[config.mk]
export PLATFORM = ihp-sg13g2
export DESIGN_NAME = tcam_loader
export DESIGN_NICKNAME = d
export VERILOG_FILES = /design/src/rtl/tcam_loader.sv
export SDC_FILE = /design/constraint.sdc
export NUM_CORES = 1
export LEC_CHECK = 0
export ABC_AREA = 1
export BUFFER_PORTS_ARGS = -buffer_cell sg13g2_buf_4
export CAP_MARGIN = 20
export CELL_PAD_IN_SITES_DETAIL_PLACEMENT = 0
export CELL_PAD_IN_SITES_GLOBAL_PLACEMENT = 2
export CORE_AREA = 18 18 109 112
export DETAILED_ROUTE_END_ITERATION = 8
export DIE_AREA = 0 0 127 130
export PLACE_DENSITY = 0.91
export SLEW_MARGIN = 20
export SYNTH_ARGS = -nofsm -noshare
export SYNTH_HDL_FRONTEND = slang
export SYNTH_SLANG_ARGS = --single-unit
[constraint.sdc]
create_clock -name clk -period 1.36 [get_ports clk]
set_clock_uncertainty 0.15 [all_clocks]
set_input_delay 0.204 -clock clk [delete_from_list [all_inputs] [get_ports clk]]
set_output_delay 0.204 -clock clk [all_outputs]
set_load 0.02 [all_outputs]
[src/rtl/tcam_loader.sv]
// Streams key/mask/destination entries into a TCAM after a flush, sequencing
// the TCAM strobes and gating lookups until the table is complete.
module tcam_loader #(
  parameter int ID_Width    = 4,
  parameter int AddressSize = 4,
  parameter int Bits        = 8,
  parameter int Words       = 16
) (
  input  logic                   clk,
  input  logic                   rst_n,
  input  logic                   load_start,
  input  logic                   cfg_valid,
  output logic                   cfg_ready,
  input  logic [ID_Width-1:0]    cfg_key,
  input  logic [ID_Width-1:0]    cfg_mask,
  input  logic [ID_Width-1:0]    cfg_dst_id,
  input  logic                   cfg_last,
  output logic                   CS,
  output logic                   FLUSH,
  output logic                   VBE,
  output logic                   DCS,
  output logic                   WR,
  output logic                   VBI,
  output logic [Bits-1:0]        Data_In,
  output logic [Bits-1:0]        Mask_In,
  output logic [AddressSize-1:0] Addr_In,
  output logic                   lookup_en,
  output logic [AddressSize:0]   entry_count,
  output logic                   err_overflow
);

  localparam int CW = AddressSize + 1;

  typedef enum logic [2:0] {
    S_IDLE   = 3'd0,
    S_FLUSH  = 3'd1,
    S_SETTLE = 3'd2,
    S_LOAD   = 3'd3,
    S_DONE   = 3'd4
  } state_t;

  state_t state;
  logic   handshake;
  logic   last_beat;

  assign handshake = cfg_valid && cfg_ready;
  // The handshake that fills the final slot ends the load even without cfg_last.
  assign last_beat = cfg_last || (entry_count == CW'(Words - 1));

  always_ff @(posedge clk) begin
    if (!rst_n) begin
      state        <= S_IDLE;
      cfg_ready    <= 1'b0;
      CS           <= 1'b0;
      FLUSH        <= 1'b0;
      VBE          <= 1'b0;
      DCS          <= 1'b0;
      WR           <= 1'b0;
      VBI          <= 1'b0;
      Data_In      <= {Bits{1'b0}};
      Mask_In      <= {Bits{1'b0}};
      Addr_In      <= {AddressSize{1'b0}};
      lookup_en    <= 1'b0;
      entry_count  <= {CW{1'b0}};
      err_overflow <= 1'b0;
    end else begin
      FLUSH <= 1'b0;
      VBE   <= 1'b0;
      DCS   <= 1'b0;
      WR    <= 1'b0;
      VBI   <= 1'b0;
      // load_start wins over everything, including a coincident handshake.
      if (load_start) begin
        state        <= S_FLUSH;
        FLUSH        <= 1'b1;
        CS           <= 1'b1;
        cfg_ready    <= 1'b0;
        entry_count  <= {CW{1'b0}};
        lookup_en    <= 1'b0;
        err_overflow <= 1'b0;
      end else begin
        case (state)
          S_IDLE: begin
            CS        <= 1'b0;
            cfg_ready <= 1'b0;
          end
          S_FLUSH: begin
            state <= S_SETTLE;
            CS    <= 1'b0;
          end
          S_SETTLE: begin
            state     <= S_LOAD;
            CS        <= 1'b1;
            cfg_ready <= 1'b1;
          end
          S_LOAD: begin
            CS <= 1'b1;
            if (handshake) begin
              WR          <= 1'b1;
              VBE         <= 1'b1;
              VBI         <= 1'b1;
              DCS         <= 1'b1;
              Data_In     <= {cfg_key, cfg_dst_id};
              Mask_In     <= {cfg_mask, {ID_Width{1'b1}}};
              Addr_In     <= entry_count[AddressSize-1:0];
              entry_count <= entry_count + {{AddressSize{1'b0}}, 1'b1};
              if (last_beat) begin
                state     <= S_DONE;
                cfg_ready <= 1'b0;
              end else begin
                state     <= S_LOAD;
                cfg_ready <= 1'b1;
              end
            end else begin
              state     <= S_LOAD;
              cfg_ready <= 1'b1;
            end
          end
          S_DONE: begin
            CS        <= 1'b1;
            cfg_ready <= 1'b0;
            lookup_en <= 1'b1;
            if (cfg_valid) begin
              err_overflow <= 1'b1;
            end else begin
              err_overflow <= err_overflow;
            end
          end
          default: begin
            state     <= S_IDLE;
            CS        <= 1'b0;
            cfg_ready <= 1'b0;
          end
        endcase
      end
    end
  end

endmodule

# ---- Yosys cells after proc, flatten, opt, wreduce, memory -nomap -nowiden
# Cells that the tools add are included.
dict set report word_totals {
  ff_bits 34
  wordCells 43
  output_inout_bits 34
}
dict set report classes {
  eq_ne 6
  reduce_logical 10
  n_bitwise 3
  mux 11
  n_addsub 1
}
# operator n
set ops {}
lappend ops {{$pmux W3 S4} 1}
lappend ops {{$mux W1} 7}
lappend ops {{$eq A3 B2 Y1 const B} 2}
lappend ops {{$mux W3} 2}
lappend ops {{$reduce_or A3 Y1} 2}
lappend ops {{$add A5 B1 Y5 const B} 1}
lappend ops {{$eq A5 B4 Y1 const B} 1}
lappend ops {{$reduce_and A2 Y1} 2}
lappend ops {{$reduce_or A2 Y1} 2}
lappend ops {{$eq A3 B1 Y1 const B} 1}
lappend ops {{$eq A3 B3 Y1 const B} 1}
lappend ops {{$logic_not A3 Y1} 1}
lappend ops {{$not A1 Y1} 3}
lappend ops {{$pmux W1 S3} 1}
lappend ops {{$reduce_and A3 Y1} 1}
lappend ops {{$ne A2 B1 Y1 const B} 1}
lappend ops {{$logic_and A1 B1 Y1} 1}
lappend ops {{$logic_or A1 B1 Y1} 1}

# ---- Longest topological paths before layout
dict set report depth {
  ltp_word 6
  ltp_mapped 8
  mapped_depth_nobuf 8
}

# ---- Worst setup path before layout
# Ideal clock, no wire load.
dict set report synth_timing {
  kind {register to register}
  start {register cfg_ready}
  end {register Addr_In[2]}
  required_ps 1081
  slack_ps 227
  path_buffers 1
  period_less_slack_ps 1133
  arrival_ps 854
  path_stages_with_launch 9
  path_cell_list {dfrbpq_1 > nand3_1 > inv_2 > nand2_2 > nor2_2 > inv_4 > buf_8 > nor2_2 > nor3_2}
}
dict set report synth_between {
  elab_chain_cells 2
}
# element line_no
set synth_rtl {}
lappend synth_rtl {{start: declaration} 13} ;# output logic cfg_ready,
lappend synth_rtl {{start signal: assignment} 53} ;# cfg_ready <= 1'b0;
lappend synth_rtl {{start signal: assignment} 77} ;# cfg_ready <= 1'b0;
lappend synth_rtl {{start signal: assignment} 85} ;# cfg_ready <= 1'b0;
lappend synth_rtl {{$logic_and A1 B1 Y1} 46} ;# assign handshake = cfg_valid && cfg_ready;
lappend synth_rtl {{$reduce_and A3 Y1 (no line)} -}
lappend synth_rtl {{end signal: assignment} 62} ;# Addr_In <= {AddressSize{1'b0}};
lappend synth_rtl {{end signal: assignment} 105} ;# Addr_In <= entry_count[AddressSize-1:0];
lappend synth_rtl {{end: declaration} 26} ;# output logic [AddressSize-1:0] Addr_In,
# No other way between the ends.
# A chain may end at the register's enable or synchronous reset.

# ---- Final worst setup path
dict set report layout_timing {
  start {input rst_n}
  end {register entry_count[2]}
}
dict set report layout_between {
  elab_chain_cells 2
}
# element line_no
set layout_rtl {}
lappend layout_rtl {{start: declaration} 10} ;# input logic rst_n,
lappend layout_rtl {{$not A1 Y1 (no line)} -}
lappend layout_rtl {{$reduce_or A2 Y1 (no line)} -}
lappend layout_rtl {{end signal: assignment} 64} ;# entry_count <= {CW{1'b0}};
lappend layout_rtl {{end signal: assignment} 78} ;# entry_count <= {CW{1'b0}};
lappend layout_rtl {{end signal: assignment} 106} ;# entry_count <= entry_count + {{AddressSize{1'b0}}, 1'b1};
lappend layout_rtl {{end: declaration} 28} ;# output logic [AddressSize:0] entry_count,
# No other way between the ends.

==> reports/summary.json <==
{
  "power_and_ir_drop": {
    "share_comb_of_total_power": 0.038,
    "post-layout-total-power_mw": 1.758,
    "net_switching_mw": 0.2420,
    "ir_drop_v": 0.002893,
    "switching_share": 0.1376,
    "clock_power_share": 0.256,
    "leakage_nw": 304.6,
    "power_report.internal_total_mw": 1.516,
    "powerDensity_nw_per_um2": 481.8,
    "power.share.sequential": 0.706
  },
  "timing": {
    "timing.setup.tns_ns": 0,
    "fanout_violations": 0,
    "relSlewSlack": 0.9183,
    "setup_violations": 0,
    "final_max_slew_viol_count": 0,
    "fmax_mhz": 840.1,
    "min_hold_slack_ns": 0.01447,
    "finalHoldViolCount": 0,
    "rsz0062_at_grt": "false",
    "final_min_period_over_clock_period": 0.8752,
    "finalCriticalPeriod_ns": 1.190,
    "tightestPinTransition_ns": 0.2048
  },
  "cts": {
    "cts.sink_count": 31,
    "clk_path_buf_depth": 2,
    "clock_tree_from_tritoncts": "done",
    "cts_inserted_buffers": 9,
    "ctsHtreeMaxLevel": 3,
    "ctsResizeCount": 0,
    "clkLatencyLatePin_ns": 0.22,
    "clk_root_buffer_cell": "buf_4",
    "clk_pin_slew_worst_paths_ns": 0.04
  },
  "drt": {
    "drt-total-wl_um": 4780,
    "initialDrtViolationCount": 18,
    "antenna_left": 0,
    "vias": 1095,
    "vias_per_cell": 4.525,
    "routedWlPerCell_um": 19.75,
    "drc": 0,
    "drt_first_pass_iters": 3
  },
  "hold_path": {
    "startpoint_of_the_tightest_hold_check_path": "cfg_dst_id[2]",
    "hold_path_depth": 3,
    "hold_path.class": "input pin to register",
    "holdPathEnd": "Data_In[2]"
  },
  "global_routing": {
    "antenna_violations_before_repair": 0,
    "grt_pass1_vias": 1180,
    "grtUsageTotal": 0.04176,
    "grt_max_degree": 9,
    "wire_length_of_the_first_global_routing_pass_um": 7308,
    "grt_overflow": 0
  },
  "die": {
    "dieArea_um2": 16510,
    "floorplan.core_area_um2": 8230,
    "die_height_um": 130,
    "die_x_um": 127,
    "start_util": 0.3135,
    "io-pin-count": 51,
    "core.rowCount": 24,
    "nWellTaps": 0
  },
  "final_layout": {
    "utilization": 0.4433,
    "final_cell_area_um2": 3649,
    "area.growth.synth_to_final_pct": 41.42,
    "layout-drive-gt1-share": 0.3512,
    "final_nets": 260,
    "layout_commonest_cell": "buf_4",
    "layout.cells.most_common_list": "buf_4, dfrbpq_1, tiehi, nor2_1, inv_1",
    "diodes": 0,
    "nFillCells": 522
  },
  "synth": {
    "syn-instance-count": 152,
    "seq_area_frac_synth": 0.5886,
    "netlist_area_um2": 2580,
    "biggest_area_contributors_in_the_synthesized_netlist": "dfrbpq_1, nor2_1, nor2_2",
    "ys_seq_elements": 31,
    "area_fraction_of_the_dominant_cell_type_after_synthesis": 0.5886,
    "netlist-cell-type-count": 18,
    "synth-warning-count": 1,
    "netlist.top_cell.by_area": "dfrbpq_1",
    "syn_avg_cell_area_um2": 16.97
  },
  "place": {
    "dp_hpwl_um": 3883,
    "dpl-instance-area_um2": 3480,
    "port_buffers": 50,
    "gp_congestion": 0.4851
  },
  "critical_path": {
    "crit_path_frequent_cell": "inv_1",
    "timing.setup.critical_path_class": "input pin to register",
    "cp_slowest_cell": "dlygate4sd3_1",
    "cp-end-kind": "register",
    "worstPathMaxFanout": 8,
    "worst-path-buf-inv": 4,
    "r2r_cells": 7,
    "rrSetupSlack_ns": 0.18,
    "critical_path.max_stage_delay_ns": 0.35,
    "worstPathArrival_ns": 1.13,
    "worst_r2r_dst": "Mask_In[7]",
    "cp_data_required_time_ns": 1.30,
    "crit_path_start_kind": "input pin",
    "crit-reg2reg-launch": "cfg_ready",
    "path_delay_family": "buffers and inverters",
    "crit_chain": "dlygate4sd3_1 -> buf_4 -> inv_1 -> nor2_1 -> inv_1 -> nor3_1"
  },
  "run_status": {
    "run_status": "finished clean"
  },
  "flow_run": {
    "timing.max_cap.violations": 0
  }
}
==> logic make-up after synthesis <==
logic type             count (synthesis)  synth area share
AOI/OAI and AO/OA                      8           0.02813
buffers and inverters                 26           0.07736
DFF                                   31            0.5886
other                                  1          0.002813
and+or+nand+nor                       86            0.3031
==> metal layers <==
| metal | wire length [µm] | share of wire | GRT usage |
|---|---|---|---|
| Metal5 | 0 | 0 | 0 |
| Metal4 | 10 | 0.0021 | 0 |
| Metal3 | 2286 | 0.48 | 0.07227 |
| Metal2 | 2483 | 0.52 | 0.09696 |
==> what timing repair did <==
action,4_1_cts,5_1_grt
hold endpoints to repair,1,0
setup endpoints to repair,0,0
hold buffers,2,0
setup buffers,0,0
==> tightest hold or removal path, stage by stage <==
cell and delay, ns:
buf_4 0.06, nor2_2 0.06, nor3_2 0.03
==> flip-flops by register name (all words and copies together), names as in the netlist <==
| name | flops |
|---|---|
| FLUSH | 1 |
| CS | 1 |
| cfg_ready | 1 |
| Data_In | 8 |
| Addr_In | 4 |
| state | 3 |
| err_overflow | 1 |
| Mask_In | 5 |
| lookup_en | 1 |
| VBI | 1 |
| entry_count | 5 |
==> synthesized netlist by cell type <==
| master | number |
|---|---|
| buf_1 | 7 |
| nor3_2 | 8 |
| nor2_1 | 31 |
| dfrbpq_1 | 31 |
| nand2b_1 | 2 |
| nor3_1 | 12 |
| inv_1 | 14 |
| nand2_2 | 1 |
| inv_2 | 2 |
| buf_8 | 2 |
| inv_4 | 1 |
| a21oi_1 | 8 |
| nor2b_1 | 2 |
| nand3_1 | 3 |
| nor2_2 | 12 |
| nand4_1 | 1 |
| tiehi | 1 |
| nand2_1 | 14 |
==> area by class of cell <==
| cell class | instances | area [µm²] | share of cell area |
|---|---|---|---|
| clock inverters | 1 | 5.443 | 0.001492 |
| repair buffers | 59 | 812.9 | 0.2228 |
| inverters | 17 | 101.6 | 0.02785 |
| tie cells | 31 | 225.0 | 0.06166 |
| multi-input cells | 94 | 854.6 | 0.2342 |
| clock buffers | 9 | 130.6 | 0.03580 |
| flip-flops and latches | 31 | 1519 | 0.4162 |
==> power by group through the flow <==
stage / Sequential [mW] / Combinational [mW] / Clock [mW]
floorplan: 1.26 / 0.0222 / 0
global placement: 1.25 / 0.0628 / 0
detailed placement: 1.25 / 0.0629 / 0
CTS: 1.24 / 0.0664 / 0.472
global route: 1.24 / 0.0738 / 0.506
finish: 1.24 / 0.0662 / 0.451
==> worst max-delay path by stage <==
stage,from,to,slack [ns],depth (start not counted)
finish,rst_n,entry_count[2],0.17,6
global route,cfg_ready,Mask_In[7],0.07,7
CTS,cfg_ready,Data_In[7],0.16,7
detailed placement,cfg_valid,Data_In[7],0.1,8
global placement,cfg_valid,Data_In[5],0.11,8
floorplan,cfg_ready,Addr_In[2],0.23,8
==> through the flow <==
stage	worst slack (ns)	instances
5_1_grt	0.07237	242
6_report	0.1697	242
4_1_cts	0.1607	242
3_5_place_dp	0.09915	230
3_3_place_gp	0.1086	230
2_1_floorplan	0.2269	182
No activity file was read; power rests on OpenSTA's default activity.
